Note: the PDK is modified. The flow below ran on ASAP7 with modified .lib files, in which the cells' delays, pin capacitances and power were randomly rescaled. The results are therefore not those of the original ASAP7. The other PDK files (.lef, .gds, wire RC) are unchanged.

**src/rtl/bin_to_bcd_pkg.sv**
```systemverilog
// bin_to_bcd_pkg
//   Shared definitions for the sequential binary-to-BCD converter:
//   FSM state encoding and default width/digit counts.
package bin_to_bcd_pkg;

   localparam int DEF_WIDTH  = 12;
   localparam int DEF_DIGITS = 4;

   typedef enum logic [1:0] {
      IDLE  = 2'd0,
      SHIFT = 2'd1,
      DONE  = 2'd2
   } state_t;

endpackage

```
**src/rtl/bcd_digit_adj.sv**
```systemverilog
// bcd_digit_adj
//   Double-dabble correction for one BCD digit: adds 3 when the digit is
//   5 or more, so the following left shift carries correctly into the next
//   decimal digit.
//   Ports:
//     din  - 4-bit scratch digit before correction
//     dout - 4-bit corrected digit
module bcd_digit_adj (
   input  logic [3:0] din,
   output logic [3:0] dout
);

   assign dout = (din >= 4'd5) ? din + 4'd3 : din;

endmodule

```
**src/rtl/bin_to_bcd_seq.sv**
```systemverilog
// bin_to_bcd_seq
//   Sequential double-dabble binary-to-BCD converter. One bit is processed
//   per clock; a WIDTH-bit value takes WIDTH shift cycles plus one DONE
//   cycle, and the done pulse follows one cycle after DONE.
//   Ports:
//     clk     - clock, all state changes on the rising edge
//     rst_n   - asynchronous active-low reset
//     start   - conversion request, accepted only while idle
//     bin_in  - unsigned binary value, sampled on the accepting edge
//     busy    - high while a conversion is in progress (SHIFT or DONE)
//     done    - one-cycle pulse marking a new bcd_out
//     bcd_out - packed BCD result, digit 0 (units) in bits [3:0]
//   Legal only when 10**DIGITS > 2**WIDTH - 1.
module bin_to_bcd_seq
   import bin_to_bcd_pkg::*;
#(
   parameter int WIDTH  = DEF_WIDTH,
   parameter int DIGITS = DEF_DIGITS
) (
   input  logic                  clk,
   input  logic                  rst_n,
   input  logic                  start,
   input  logic [WIDTH-1:0]      bin_in,
   output logic                  busy,
   output logic                  done,
   output logic [4*DIGITS-1:0]   bcd_out
);

   localparam int CNT_W = $clog2(WIDTH + 1);
   localparam int CAT_W = 4*DIGITS + WIDTH;

   state_t                state;
   state_t                state_nxt;
   logic [WIDTH-1:0]      sreg;
   logic [4*DIGITS-1:0]   scratch;
   logic [4*DIGITS-1:0]   adj;
   logic [CNT_W-1:0]      cnt;
   logic [CAT_W-1:0]      shifted;

   for (genvar i = 0; i < DIGITS; i++) begin : g_adj
      bcd_digit_adj u_adj (
         .din  (scratch[4*i +: 4]),
         .dout (adj[4*i +: 4])
      );
   end

   // Corrected scratch digits and the remaining binary bits move left as one word.
   assign shifted = {adj, sreg} << 1;

   always_comb begin
      state_nxt = state;
      case (state)
         IDLE:    if (start) state_nxt = SHIFT;
         // cnt==1 means this edge performs the final shift.
         SHIFT:   if (cnt == CNT_W'(1)) state_nxt = DONE;
         DONE:    state_nxt = IDLE;
         default: state_nxt = IDLE;
      endcase
   end

   always_ff @(posedge clk or negedge rst_n) begin
      if (!rst_n) begin
         state   <= IDLE;
         busy    <= 1'b0;
         done    <= 1'b0;
         bcd_out <= '0;
         scratch <= '0;
         sreg    <= '0;
         cnt     <= '0;
      end else begin
         state <= state_nxt;
         busy  <= (state_nxt != IDLE);
         // Registered from the state so the pulse lands one cycle after DONE,
         // leaving the converter already idle when the result is announced.
         done  <= (state == DONE);
         case (state)
            IDLE: begin
               if (start) begin
                  sreg    <= bin_in;
                  scratch <= '0;
                  cnt     <= CNT_W'(WIDTH);
               end
            end
            SHIFT: begin
               {scratch, sreg} <= shifted;
               cnt             <= cnt - 1'b1;
               // Publish only the final scratch so intermediates never reach the output.
               if (state_nxt == DONE)
                  bcd_out <= shifted[CAT_W-1 -: 4*DIGITS];
            end
            default: ;
         endcase
      end
   end

endmodule

```
**config.mk**
```make
export PLATFORM = asap7
export DESIGN_NAME = bin_to_bcd_seq
export DESIGN_NICKNAME = d
export VERILOG_FILES = /design/src/rtl/bin_to_bcd_pkg.sv /design/src/rtl/bcd_digit_adj.sv /design/src/rtl/bin_to_bcd_seq.sv
export SDC_FILE = /design/constraint.sdc
export NUM_CORES = 1
export LEC_CHECK = 0
export BUFFER_PORTS_ARGS = -buffer_cell BUFx2_ASAP7_75t_R
export CAP_MARGIN = 25
export CORE_ASPECT_RATIO = 0.9
export CORE_MARGIN = 1.2
export CORE_UTILIZATION = 50
export CORNER = WC
export CTS_BUF_LIST = BUFx16f_ASAP7_75t_R
export CTS_CLUSTER_SIZE = 8
export DETAILED_ROUTE_END_ITERATION = 12
export GPL_ROUTABILITY_DRIVEN = 0
export PLACE_DENSITY_LB_ADDON = 0.15
export RECOVER_POWER = 50
export SYNTH_ARGS = -nofsm -noshare
export SYNTH_HDL_FRONTEND = slang
export SYNTH_SLANG_ARGS = --single-unit
export WC_NLDM_LIB_FILES = /design/modified/asap7sc7p5t_AO_RVT_SS_nldm_211120.lib /design/modified/asap7sc7p5t_INVBUF_RVT_SS_nldm_220122.lib /design/modified/asap7sc7p5t_OA_RVT_SS_nldm_211120.lib /design/modified/asap7sc7p5t_SIMPLE_RVT_SS_nldm_211120.lib /design/modified/asap7sc7p5t_SEQ_RVT_SS_nldm_220123.lib
```
**constraint.sdc**
```tcl
# times in ps, capacitances in fF
create_clock -name clk -period 860 [get_ports clk]
set_input_delay 0 -clock clk [delete_from_list [all_inputs] [get_ports clk]]
set_output_delay 0 -clock clk [all_outputs]
set_load 0.5 [all_outputs]
```
**asap7_excerpts/config.mk**
```make
# Some lines of asap7/config.mk
# A value set with ?= is a default, which the design's own settings replace.
export DONT_USE_CELLS          = *x1p*_ASAP7* *xp*_ASAP7*
export DONT_USE_CELLS          += SDF* ICG*
export MIN_ROUTING_LAYER       ?= M2
export MIN_CLK_ROUTING_LAYER   ?= M4
export MAX_ROUTING_LAYER       ?= M7
```
**asap7_excerpts/tech.lef**
```lef
# Some lines of asap7/lef/asap7_tech_1x_201209.lef
LAYER M2
  TYPE ROUTING ;
  DIRECTION HORIZONTAL ;
  WIDTH 0.018 ;
  PITCH 0.045 0.036 ;
END M2
LAYER M3
  TYPE ROUTING ;
  DIRECTION VERTICAL ;
  PITCH 0.036 ;
  WIDTH 0.018 ;
END M3
LAYER M4
  TYPE ROUTING ;
  DIRECTION HORIZONTAL ;
  PITCH 0.048 ;
  WIDTH 0.024 ;
END M4
LAYER M5
  TYPE ROUTING ;
  DIRECTION VERTICAL ;
  PITCH 0.048 ;
  WIDTH 0.024 ;
END M5
LAYER M6
  TYPE ROUTING ;
  DIRECTION HORIZONTAL ;
  PITCH 0.064 ;
  WIDTH 0.032 ;
END M6
LAYER M7
  TYPE ROUTING ;
  DIRECTION VERTICAL ;
  PITCH 0.064 ;
  WIDTH 0.032 ;
  TYPE ROUTING ;
  DIRECTION VERTICAL ;
END M7
# Some lines of asap7/lef/asap7sc7p5t_28_R_1x_220121a.lef
SITE asap7sc7p5t
  CLASS CORE ;
  SIZE 0.054 BY 0.270 ;
END asap7sc7p5t
```
**asap7_excerpts/setRC.tcl**
```tcl
# Some lines of asap7/setRC.tcl
# Resistance in kohm and capacitance in fF, per um of wire. Final timing uses extracted values instead.
set_layer_rc -layer M2 -resistance 4.62311E-02 -capacitance 1.84542E-01
set_layer_rc -layer M3 -resistance 3.63251E-02 -capacitance 1.53955E-01
set_layer_rc -layer M4 -resistance 2.03083E-02 -capacitance 1.89434E-01
set_layer_rc -layer M5 -resistance 1.93005E-02 -capacitance 1.71593E-01
set_layer_rc -layer M6 -resistance 1.18619E-02 -capacitance 1.76146E-01
set_layer_rc -layer M7 -resistance 1.25311E-02 -capacitance 1.47030E-01
set_wire_rc -signal -resistance 3.23151E-02 -capacitance 1.73323E-01
set_wire_rc -clock -resistance 5.13971E-02 -capacitance 1.44549E-01
```
**asap7_excerpts/modified/cells.lib**
```liberty
/* modified .lib (not the original values) */
/* An excerpt, not the whole library; the values are the modified ones that the flow read. Cells:
   for some kinds of gate, the type with the most instances after synthesis of run 1. Some cells of
   the worst setup path after synthesis of run 1 are included. Some of that path's arcs have their
   delay table, with only the index points near the path's slews and loads. Of an arc's conditions,
   only those that set its delay on the path are kept. Further tables are examples, with their first
   few index points only. Units and nominal conditions, the same in each file, are given once. Other
   cells, attributes and tables are omitted. */
/* /design/modified/asap7sc7p5t_AO_RVT_SS_nldm_211120.lib (modified) */
library (asap7sc7p5t_AO_RVT_SS_nldm_211120) {
  delay_model : table_lookup;
  capacitive_load_unit (1,ff);
  leakage_power_unit : "1pW";
  time_unit : "1ps";
  voltage_unit : "1V";
  input_threshold_pct_fall : 50;
  input_threshold_pct_rise : 50;
  nom_voltage : 0.63;
  output_threshold_pct_fall : 50;
  output_threshold_pct_rise : 50;
  slew_lower_threshold_pct_fall : 10;
  slew_lower_threshold_pct_rise : 10;
  slew_upper_threshold_pct_fall : 90;
  slew_upper_threshold_pct_rise : 90;
  lu_table_template (delay_template_7x7_x1) {
    variable_1 : input_net_transition;
    variable_2 : total_output_net_capacitance;
  }
  power_lut_template (power_template_7x7_x1) {
    variable_1 : input_transition_time;
    variable_2 : total_output_net_capacitance;
  }
  cell (AO21x1_ASAP7_75t_R) {
    area : 0.08748;
    leakage_power () {
      value : 1180.72;
    }
    pin (Y) {
      direction : output;
      function : "(A1 * A2) + (B)";
      internal_power () {
        related_pin : "B";
        when : "(!A1 * !A2)";
        rise_power (power_template_7x7_x1) {
          index_1 ("5, 10, 20");
          index_2 ("0.72, 1.44, 2.88");
          values ( \
            "0.0883471, 0.0912453, 0.0934602", \
            "0.085788, 0.0887983, 0.0912225", \
            "0.0810828, 0.0837463, 0.0867623" \
          );
        }
      }
    }
    pin (A1) {
      direction : input;
      capacitance : 0.519651;
    }
    pin (A2) {
      direction : input;
      capacitance : 0.533535;
    }
    pin (B) {
      direction : input;
      capacitance : 0.534432;
    }
  }
  cell (AOI21x1_ASAP7_75t_R) {
    area : 0.11664;
    pin (Y) {
      direction : output;
      function : "(!A1 * !B) + (!A2 * !B)";
      timing () {
        related_pin : "B";
        timing_sense : negative_unate;
        timing_type : combinational;
        when : "(A1 * !A2)";
        cell_rise (delay_template_7x7_x1) {
          index_1 ("20, 40, 80");
          index_2 ("0.36, 0.72");
          values ( \
            "24.405, 27.8553", \
            "30.6169, 35.1707", \
            "38.3033, 44.4746" \
          );
        }
      }
    }
    pin (A1) {
      direction : input;
      capacitance : 1.03974;
    }
    pin (A2) {
      direction : input;
      capacitance : 0.894206;
    }
    pin (B) {
      direction : input;
      capacitance : 1.07701;
    }
  }
}
/* /design/modified/asap7sc7p5t_INVBUF_RVT_SS_nldm_220122.lib (modified) */
library (asap7sc7p5t_INVBUF_RVT_SS_nldm_211120) {
  lu_table_template (delay_template_7x7_x1) {
    variable_1 : input_net_transition;
    variable_2 : total_output_net_capacitance;
  }
  cell (BUFx12f_ASAP7_75t_R) {
    area : 0.26244;
    pin (Y) {
      direction : output;
      function : "A";
      timing () {
        related_pin : "A";
        timing_sense : positive_unate;
        timing_type : combinational;
        cell_fall (delay_template_7x7_x1) {
          index_1 ("20, 40, 80");
          index_2 ("5.76, 11.52");
          values ( \
            "26.7346, 29.9369", \
            "33.0328, 36.3086", \
            "42.198, 45.6497" \
          );
        }
      }
    }
    pin (A) {
      direction : input;
      capacitance : 1.89294;
    }
  }
  cell (BUFx2_ASAP7_75t_R) {
    area : 0.0729;
    leakage_power () {
      value : 1753.89;
    }
    pin (Y) {
      direction : output;
      function : "A";
    }
    pin (A) {
      direction : input;
      capacitance : 0.440655;
    }
  }
  cell (INVx1_ASAP7_75t_R) {
    area : 0.04374;
    leakage_power () {
      value : 678.872;
    }
    pin (Y) {
      direction : output;
      function : "!A";
    }
    pin (A) {
      direction : input;
      capacitance : 0.463013;
    }
  }
  cell (INVx4_ASAP7_75t_R) {
    area : 0.08748;
    pin (Y) {
      direction : output;
      function : "!A";
      timing () {
        related_pin : "A";
        timing_sense : negative_unate;
        timing_type : combinational;
        cell_fall (delay_template_7x7_x1) {
          index_1 ("80, 160");
          index_2 ("2.88, 5.76, 11.52");
          values ( \
            "18.9986, 25.6265, 35.6019", \
            "25.551, 34.7586, 48.6853" \
          );
        }
      }
    }
    pin (A) {
      direction : input;
      capacitance : 1.73675;
    }
  }
}
/* /design/modified/asap7sc7p5t_OA_RVT_SS_nldm_211120.lib (modified) */
library (asap7sc7p5t_OA_RVT_SS_nldm_211120) {
  lu_table_template (delay_template_7x7_x1) {
    variable_1 : input_net_transition;
    variable_2 : total_output_net_capacitance;
  }
  cell (OA211x2_ASAP7_75t_R) {
    area : 0.11664;
    pin (Y) {
      direction : output;
      function : "(A1 * B * C) + (A2 * B * C)";
      timing () {
        related_pin : "C";
        timing_sense : positive_unate;
        timing_type : combinational;
        when : "(A1 * A2 * B)";
        cell_fall (delay_template_7x7_x1) {
          index_1 ("10, 20, 40");
          index_2 ("1.44, 2.88");
          values ( \
            "54.0447, 60.0124", \
            "57.243, 63.2205", \
            "64.2947, 70.2386" \
          );
        }
      }
    }
    pin (A1) {
      direction : input;
      capacitance : 0.398216;
    }
    pin (A2) {
      direction : input;
      capacitance : 0.423635;
    }
    pin (B) {
      direction : input;
      capacitance : 0.321149;
    }
    pin (C) {
      direction : input;
      capacitance : 0.330137;
    }
  }
  cell (OA21x2_ASAP7_75t_R) {
    area : 0.10206;
    leakage_power () {
      value : 2420.81;
    }
    pin (Y) {
      direction : output;
      function : "(A1 * B) + (A2 * B)";
    }
    pin (A1) {
      direction : input;
      capacitance : 0.451444;
    }
    pin (A2) {
      direction : input;
      capacitance : 0.477773;
    }
    pin (B) {
      direction : input;
      capacitance : 0.467815;
    }
  }
}
/* /design/modified/asap7sc7p5t_SIMPLE_RVT_SS_nldm_211120.lib (modified) */
library (asap7sc7p5t_SIMPLE_RVT_SS_nldm_211120) {
  lu_table_template (delay_template_7x7_x1) {
    variable_1 : input_net_transition;
    variable_2 : total_output_net_capacitance;
  }
  power_lut_template (power_template_7x7_x1) {
    variable_1 : input_transition_time;
    variable_2 : total_output_net_capacitance;
  }
  cell (AND2x2_ASAP7_75t_R) {
    area : 0.08748;
    pin (Y) {
      direction : output;
      function : "(A * B)";
      timing () {
        related_pin : "A";
        timing_sense : positive_unate;
        timing_type : combinational;
        cell_fall (delay_template_7x7_x1) {
          index_1 ("40, 80");
          index_2 ("1.44, 2.88");
          values ( \
            "36.3878, 40.4589", \
            "46.8186, 51.0916" \
          );
        }
      }
    }
    pin (A) {
      direction : input;
      capacitance : 0.295347;
    }
    pin (B) {
      direction : input;
      capacitance : 0.323656;
    }
  }
  cell (AND3x1_ASAP7_75t_R) {
    area : 0.08748;
    leakage_power () {
      value : 1402.25;
    }
    pin (Y) {
      direction : output;
      function : "(A * B * C)";
    }
    pin (A) {
      direction : input;
      capacitance : 0.362121;
    }
    pin (B) {
      direction : input;
      capacitance : 0.337348;
    }
    pin (C) {
      direction : input;
      capacitance : 0.336826;
    }
  }
  cell (NAND2x1_ASAP7_75t_R) {
    area : 0.08748;
    leakage_power () {
      value : 907.711;
    }
    pin (Y) {
      direction : output;
      function : "(!A) + (!B)";
      internal_power () {
        related_pin : "B";
        rise_power (power_template_7x7_x1) {
          index_1 ("5, 10");
          index_2 ("0.72, 1.44, 2.88");
          values ( \
            "0.235348, 0.242709, 0.248064", \
            "0.225682, 0.234899, 0.241283" \
          );
        }
      }
    }
    pin (A) {
      direction : input;
      capacitance : 0.813911;
    }
    pin (B) {
      direction : input;
      capacitance : 0.813511;
    }
  }
  cell (NAND2x2_ASAP7_75t_R) {
    area : 0.1458;
    pin (Y) {
      direction : output;
      function : "(!A) + (!B)";
      timing () {
        related_pin : "B";
        timing_sense : negative_unate;
        timing_type : combinational;
        cell_rise (delay_template_7x7_x1) {
          index_1 ("5, 10, 20");
          index_2 ("5.76, 11.52, 23.04");
          values ( \
            "26.6365, 45.0361, 81.6243", \
            "28.2809, 46.7385, 83.3519", \
            "31.7747, 50.2785, 86.918" \
          );
        }
      }
    }
    pin (A) {
      direction : input;
      capacitance : 1.57627;
    }
    pin (B) {
      direction : input;
      capacitance : 1.68164;
    }
  }
  cell (NOR2x1_ASAP7_75t_R) {
    area : 0.08748;
    leakage_power () {
      value : 1041.45;
    }
    pin (Y) {
      direction : output;
      function : "(!A * !B)";
      timing () {
        related_pin : "A";
        timing_sense : negative_unate;
        timing_type : combinational;
        cell_rise (delay_template_7x7_x1) {
          index_1 ("5, 10, 20");
          index_2 ("0.72, 1.44, 2.88");
          values ( \
            "11.1558, 14.8758, 22.2348", \
            "12.4614, 16.2091, 23.5983", \
            "14.7218, 18.4974, 25.9316" \
          );
        }
      }
    }
    pin (A) {
      direction : input;
      capacitance : 0.667546;
    }
    pin (B) {
      direction : input;
      capacitance : 0.678514;
    }
  }
  cell (OR3x1_ASAP7_75t_R) {
    area : 0.08748;
    leakage_power () {
      value : 1297.88;
    }
    pin (Y) {
      direction : output;
      function : "(A) + (B) + (C)";
      timing () {
        related_pin : "A";
        timing_sense : positive_unate;
        timing_type : combinational;
        cell_rise (delay_template_7x7_x1) {
          index_1 ("5, 10, 20");
          index_2 ("0.72, 1.44, 2.88");
          values ( \
            "16.1707, 20.2673, 28.1172", \
            "17.6366, 21.7534, 29.6403", \
            "20.5602, 24.6551, 32.4524" \
          );
        }
      }
    }
    pin (A) {
      direction : input;
      capacitance : 0.527212;
    }
    pin (B) {
      direction : input;
      capacitance : 0.490467;
    }
    pin (C) {
      direction : input;
      capacitance : 0.490967;
    }
  }
  cell (TIEHIx1_ASAP7_75t_R) {
    area : 0.04374;
    leakage_power () {
      value : 0.767394;
    }
    pin (H) {
      direction : output;
      function : "1";
    }
  }
  cell (XNOR2x2_ASAP7_75t_R) {
    area : 0.16038;
    leakage_power () {
      value : 3214.36;
    }
    pin (Y) {
      direction : output;
      function : "(A * B) + (!A * !B)";
      timing () {
        related_pin : "A";
        timing_sense : positive_unate;
        timing_type : combinational;
        when : "B";
        cell_rise (delay_template_7x7_x1) {
          index_1 ("5, 10");
          index_2 ("1.44, 2.88, 5.76");
          values ( \
            "39.9601, 47.3348, 60.0769", \
            "41.6185, 48.9957, 61.7391" \
          );
        }
      }
    }
    pin (A) {
      direction : input;
      capacitance : 0.649578;
    }
    pin (B) {
      direction : input;
      capacitance : 0.61833;
    }
  }
}
/* /design/modified/asap7sc7p5t_SEQ_RVT_SS_nldm_220123.lib (modified) */
library (asap7sc7p5t_SEQ_RVT_SS_nldm_220123) {
  lu_table_template (delay_template_7x7) {
    variable_1 : input_net_transition;
    variable_2 : total_output_net_capacitance;
  }
  power_lut_template (passive_power_template_7x1) {
    variable_1 : input_transition_time;
  }
  cell (DFFASRHQNx1_ASAP7_75t_R) {
    area : 0.37908;
    leakage_power () {
      value : 5045.53;
    }
    pin (QN) {
      direction : output;
      function : "IQN";
      timing () {
        related_pin : "CLK";
        timing_sense : non_unate;
        timing_type : rising_edge;
        cell_fall (delay_template_7x7) {
          index_1 ("5, 10");
          index_2 ("1.44, 2.88, 5.76, 11.52");
          values ( \
            "80.7286, 93.5046, 112, 141.399", \
            "82.3964, 95.175, 113.657, 143.089" \
          );
        }
      }
    }
    pin (CLK) {
      direction : input;
      capacitance : 0.321147;
      internal_power () {
        when : "(!D * !RESETN * !SETN * !QN)";
        rise_power (passive_power_template_7x1) {
          index_1 ("5, 10, 20");
          values ( \
            "0.186796, 0.185412, 0.183221" \
          );
        }
      }
    }
    pin (D) {
      direction : input;
      capacitance : 0.39058;
    }
    pin (RESETN) {
      direction : input;
      capacitance : 0.520979;
    }
    pin (SETN) {
      direction : input;
      capacitance : 0.759543;
    }
    ff (IQN,IQNN) {
      clear : "!SETN";
      clocked_on : "CLK";
      next_state : "!D";
      preset : "!RESETN";
    }
  }
}
```
# results with the modified .lib
# Use of the excerpt's cells after synthesis of run 1
[synth_cells_by_type]
columns = ["cell_type", "n", "area_um2"]
rows = [
  ["DFFASRHQNx1", 52, 19.712],
  ["INVx1", 42, 1.837],
  ["AO21x1", 24, 2.100],
  ["NAND2x1", 23, 2.012],
  ["OA21x2", 16, 1.633],
  ["AND3x1", 13, 1.137],
  ["OA211x2", 12, 1.400],
  ["BUFx2", 12, 0.875],
  ["AOI21x1", 9, 1.050],
  ["XNOR2x2", 3, 0.481],
  ["NOR2x1", 3, 0.262],
  ["OR3x1", 3, 0.262],
  ["AND2x2", 2, 0.175],
  ["BUFx12f", 1, 0.262],
  ["NAND2x2", 1, 0.146],
  ["INVx4", 1, 0.087],
  ["TIEHIx1", 1, 0.044],
  ["other types (10)", 46, 6.022],
  ["all cells", 264, 39.497],
]

# Worst setup path after synthesis of run 1, arc by arc
# No wires, ideal clock.
[synth_launch]
kind = "register to register"
launch_clk_at_ps = 0.0
[synth_path_arcs]
columns = ["cell_type", "arc", "edges", "in_slew_ps", "fanout", "output_load_fF", "cell_delay_ps", "out_arrival_ps"]
rows = [
  ["DFFASRHQNx1", "CLK -> QN", "rise -> fall", 0.0, 6, 3.09, 93.2, 93.2],
  ["AND2x2", "A -> Y", "fall -> fall", 55.9, 1, 0.33, 37.3, 130.5],
  ["AND3x2", "B -> Y", "fall -> fall", 9.9, 2, 2.36, 25.5, 156.0],
  ["NAND2x2", "B -> Y", "fall -> rise", 16.2, 10, 9.78, 43.4, 199.4],
  ["INVx4", "A -> Y", "rise -> fall", 85.1, 6, 3.51, 20.9, 220.3],
  ["BUFx12f", "A -> Y", "fall -> fall", 22.6, 10, 5.73, 27.5, 247.8],
  ["OA211x2", "C -> Y", "fall -> fall", 11.8, 1, 1.07, 53.1, 301.0],
  ["AOI21x1", "B -> Y", "fall -> rise", 21.5, 1, 0.39, 25.2, 326.1],
]
[synth_capture]
arrival_time_ps = 326.1
t_required_ps = 823.5
slack_ps = 497.3

# results with the modified .lib
==> impl_metrics.toml, run 1 <==
[timing]
post-route-period-util = 0.5575
tightest_slew_ps = 255.8
whs_ps = 3.040
setup_viol = 0
min_period_ps = 479.5
slew_viol_final = 0
slew_headroom = 0.2005
finalSetupTns_ps = 0
hold_viol_final = 0
skew_ps = 2.597
max_freq_ghz = 2.086
rsz0062_at_grt = "false"

[routing]
drtIter0Drc = 87
wl_per_cell_um = 1.628
totalWireLength_um = 651
vias = 2593
vias_per_cell = 6.483
ant_nets = 0
drt_pass1_iterations = 4
route.detailed.drc = 0

[clocking]
post_cts_resized = 0
htree_levels = 2
clockRootBuffer = "BUFx16f"
cts_tree = "built"
cts_buffers = 5
clk_latency_ps = 50
clkSinkCount = 52
clk_path_buf_depth = 2
clk_pin_slew_ps = 14
cts_setup_buffers = 0
hold_buffers = 0

[yosys]
ys.flop_type = "DFFASRHQNx1"
ys_warn_count = 1
yosysMostFrequentCell = "DFFASRHQNx1"
ys_types = 27
synth_area_leaders = "DFFASRHQNx1 (50%), AO21x1 (5.3%), NAND2x1 (5.1%)"
yosys.area.top_type = "DFFASRHQNx1"
synthArstFlopShare = 1.000
synth_seq_cells = 52
syn_area_per_cell_um2 = 0.1496
seq_area_frac_synth = 0.4991
synth_common_cells = "DFFASRHQNx1 (52), INVx1 (42), AO21x1 (24)"
netlist.area_leader.share = 0.4991
synth.cell_area_um2 = 39.50
synth_cells = 264

[floorplan]
start_util = 0.5250
fp.dieW_um = 11.77
num_rows = 30
core_area_um2 = 75.23
pin_count = 33
die_h_um = 10.83
die_area_um2 = 127.5

[global_route]
grt_max_degree = 53
grt_first_pass_wirelength_um = 1083
use_m3 = 0.1125
busiest_layer = "M2"
grt_usage = 0.06348
grtUsagem4 = 0.02361
grt.m2_usage = 0.1574
overflow = 0
first_global_vias = 2282

[critical_path]
cp_top_family = "flip-flops"
crit_fanout = 18
startpoint_type = "flip-flop"
timing.rr.start = "state[0]"
crit_path_end_kind = "flip-flop"
worstPathCellList = "INVx1, NAND2x1, OA21x2, OAI22x1"
startpoint = "state[0]"
criticalPathCategory = "flip-flop to flip-flop"
cp.arrival_ps = 495
r2r_slack_ps = 381
crit_required_ps = 875
path_buf_inv = 1
cpMaxStageDelayCell = "DFFASRHQNx1"
slowest_delay_ps = 131

[finish]
fin_util = 0.6141
num_antenna_cells = 0
drive_above_1_share = 0.2294
syn2layout_area_growth_pct = 16.98
layout.nets = 354

[place]
portBuffers = 32
hpwl_um = 432.3

[power_and_ir_drop]
peakVddDrop_mv = 1.570
p_leak_uw = 0.4140
powerDensity_nw_per_um2 = 6178

[run]
max-cap-violations = 0

[worst_hold_path]
hp-class = "input port to asynchronous set/reset pin"

[run_status]
outcome = "finished clean"
==> layout by cell type (no fill, tap or decap), types with 2 or more instances in the layout <==
cell type    instances
DFFASRHQNx1         52
NAND3x1              3
OA21x2              16
BUFx2               32
OR2x2                2
INVx1               44
AO21x1              24
BUFx3                2
AND2x2               2
NOR2x1               3
OR3x1                3
XNOR2x2              3
NAND2x1             23
AND4x1               5
AND3x1              13
AOI21x1              9
BUFx16f              5
OAI21x1              5
AOI22x1             12
OA211x2             12
OAI22x1             13
TIEHIx1             52
==> state kept, by name (all words and copies together) (netlist names) <==
name     count
sreg        12
state        2
scratch     16
busy         1
cnt          4
done         1
bcd_out     16
==> worst register-to-register path: cells and delay by family, from the launching register on <==
kind,cells,stage delay [ps]
buffers and inverters,1,110
DFF,1,131
and+or+nand+nor,1,126
AOI/OAI and AO/OA,2,80
==> layout make-up <==
type | count | area, um2
multi-input cells | 151 | 16.27
clock buffers | 5 | 1.604
clock inverters | 3 | 0.1604
inverters | 43 | 1.925
repair buffers | 34 | 2.508
well taps | 60 | 1.750
fillers | 393 | 29.03
flip-flops and latches | 52 | 19.71
tie cells | 52 | 2.274
==> logic make-up after synthesis <==
group                     count (synthesis)  share of synthesized area
and+or+nand+nor                          56                     0.1333
buffers and inverters                    60                    0.08786
DFF                                      52                     0.4991
AOI/OAI and AO/OA                        92                     0.2665
other                                     1                   0.001107
xor gates and xnor gates                  3                    0.01218
==> where the power goes <==
part           total (uW)  switching, uW  internal (uW)
Clock                46.6           16.3           30.3
Sequential            109           25.9           83.0
Combinational         130           55.9           73.8
==> layer usage <==
layer / part of all wire / up-vias / wire [um]
M1: - / 989 / -
M2: 0.42 / 1459 / 273
M3: 0.46 / 122 / 301
M4: 0.083 / 23 / 54
M5: 0.032 / 0 / 21
M6: 0 / 0 / 0
M7: 0 / - / 0
==> final timing paths <==
kind / endpoint / cells after the start
worst max-delay path: scratch[15] / 4
max in group asynchronous: done / 1
worst max register to register: scratch[15] / 4
min in group clk: sreg[0] / 3
worst min-delay path: bcd_out[8] / 1
worst min register to register: bcd_out[14] / 1
==> metrics by stage <==
| stage | std cells | power (uW) | instance area [um2] | worst slack (ps) |
|---|---|---|---|---|
| 2_1_floorplan | 315 | 220.8 | 41.73 | 497.3 |
| 3_3_place_gp | 392 | 237.8 | 44.44 | 388.5 |
| 3_5_place_dp | 392 | 239.2 | 44.44 | 382.3 |
| 4_1_cts | 400 | 286.7 | 46.20 | 382.4 |
| 5_1_grt | 400 | 298.0 | 46.20 | 361.2 |
| 6_report | 400 | 285.5 | 46.20 | 380.5 |
No activity file was read; power rests on OpenSTA's default activity.
==> run 2: changes to the inputs <==
- clock period: 860 -> 450 ps (I/O delays scaled with it)
# results with the modified .lib
==> run 2 against run 1 <==
Against the previous run: utilization increased by 0.54 points; via count about the same; sequential power increased by 90%; cell count increased by 1.0%; routed wire length increased by 2.8%; setup slack got worse by 320 ps; power increased by 93%; die area unchanged; critical endpoint is now bcd_out[10].
==> impl_metrics.toml, run 2 (synthesized netlist as in run 1, its figures left out) <==
[timing]
tightest_slew_ps = 245.8
post-route-period-util = 0.8671
min_period_ps = 390.2
rsz0062_at_grt = "false"
setup_viol = 0
worst_slack_ps = 59.79
max_freq_ghz = 2.563
hold_viol_final = 0
slew_viol_final = 0
finalSetupTns_ps = 0
slew_headroom = 0.2318
skew_ps = 2.969

[power_and_ir_drop]
powerDensity_nw_per_um2 = 11840
power_frac_comb = 0.463
seq_power_share = 0.376
peakVddDrop_mv = 3.490
p_leak_uw = 0.4245
clockPowerShare = 0.161
internal-power_uw = 360.1
p_switching_uw = 191.3
netSwitchingFraction = 0.3467

[routing]
route.m3.wl_um = 319
drtIter0Drc = 56
wl_per_cell_um = 1.656
vias_per_cell = 6.421
drt_pass1_iterations = 2
totalWireLength_um = 669
ant_nets = 0
vias = 2594
dr_wl_m4_um = 59
m2_length_um = 269
route.detailed.drc = 0

[critical_path]
slowest_delay_ps = 101
crit_required_ps = 467
criticalPathCategory = "flip-flop to flip-flop"
cp_top_family = "simple AND/OR/NAND/NOR gates"
cp.arrival_ps = 407
cpMaxStageDelayCell = "DFFASRHQNx1"
path_buf_inv = 1
startpoint_type = "flip-flop"
crit_path_end_kind = "flip-flop"
crit_fanout = 24
worstPathCellList = "AND2x2, AND3x2, NAND2x2, INVx4, OA211x2, AOI21x1"

[finish]
mostFrequentLayoutCells = "DFFASRHQNx1 (52), TIEHIx1 (52), INVx1 (44)"
num_antenna_cells = 0
seqCellArea_um2 = 19.71
largest_registers = "bcd_out x16, scratch x16, sreg x12"
drive_above_1_share = 0.2384
multi_input_area_um2 = 16.27
syn2layout_area_growth_pct = 18.01
layout.nets = 358
fin_util = 0.6196
final_area_um2 = 46.61
nFillCells = 391

[floorplan]
start_util = 0.5250
fp.dieW_um = 11.77
die_area_um2 = 127.5
die_h_um = 10.83
pin_count = 33
core_area_um2 = 75.23
num_rows = 30

[place]
portBuffers = 32
dpl_cell_area_um2 = 44.85
place_ws_ps = 60.63
hpwl_um = 468.2

[clocking]
cts_buffers = 5
cts_tree = "built"
post_cts_resized = 0
clk_latency_ps = 50
clkSinkCount = 52
clk_pin_slew_ps = 14
hold_buffers = 0
cts_setup_buffers = 0
clockRootBuffer = "BUFx16f"
clk_path_buf_depth = 2
htree_levels = 2

[worst_hold_path]
hp-class = "input port to asynchronous set/reset pin"

[global_route]
grt_max_degree = 53
first_global_vias = 2301
grt_usage = 0.06565
grt_first_pass_wirelength_um = 1112
overflow = 0

[run_status]
outcome = "finished clean"

[run]
max-cap-violations = 0
## run 2: cell count changes in the layout (fill, tap and decap cells not counted), sizes merged
cell	delta
BUF	+4
## run 2: routing by layer
| metal | GRT usage | share of wire | up-vias |
|---|---|---|---|
| M3 | 0.1210 | 0.48 | 150 |
| M2 | 0.1625 | 0.40 | 1426 |
| M4 | 0.02109 | 0.088 | 21 |
| M5 | 0.01899 | 0.031 | 0 |
| M7 | 0 | 0 | - |
| M1 | - | - | 997 |
| M6 | 0 | 0 | 0 |
## run 2: path summary, 6_finish.rpt
| kind | to | slack [ps] | start | cells past startpoint |
|---|---|---|---|---|
| max | bcd_out[10] | 60 | cnt[1] | 6 |
| max in group asynchronous | done | 399 | rst_n | 1 |
| min | bcd_out[5] | 8 | rst_n | 1 |
| min in group clk | sreg[0] | 9 | bin_in[0] | 3 |
| min reg2reg | bcd_out[3] | 82 | bcd_out[3] | 1 |
| max reg2reg | bcd_out[10] | 60 | cnt[1] | 6 |
## run 2: final cells by class
class	count	share of cell area
flip-flops and latches	52	0.4229
multi-input cells	151	0.3491
repair buffers	38	0.06256
tie cells	52	0.04880
inverters	43	0.04129
well taps	60	0.03754
clock buffers	5	0.03441
clock inverters	3	0.003441
## run 2: through the flow
stage / instances / hold WS, ps / total power [uW]
6_report: 404 / 8.240 / 551.8
3_3_place_gp: 396 / 62.42 / 459.9
5_1_grt: 404 / 8.637 / 575.7
2_1_floorplan: 315 / -25.42 / 421.6
3_5_place_dp: 396 / 62.26 / 463.2
4_1_cts: 404 / 8.527 / 553.6
## run 2: worst reg2reg max path, stage by stage (launching register included)
cell         delay [ps]
DFFASRHQNx1         101
AND2x2               39
AND3x2               26
NAND2x2              48
INVx4                40
OA211x2              77
AOI21x1              26
## run 2: power groups by stage
stage	combinational (uW)	clock, uW	sequential [uW]
5_1_grt	270	93.7	212
4_1_cts	256	90.1	207
3_5_place_dp	255	0	208
6_report	255	89.1	207
2_1_floorplan	227	0	194
3_3_place_gp	253	0	207
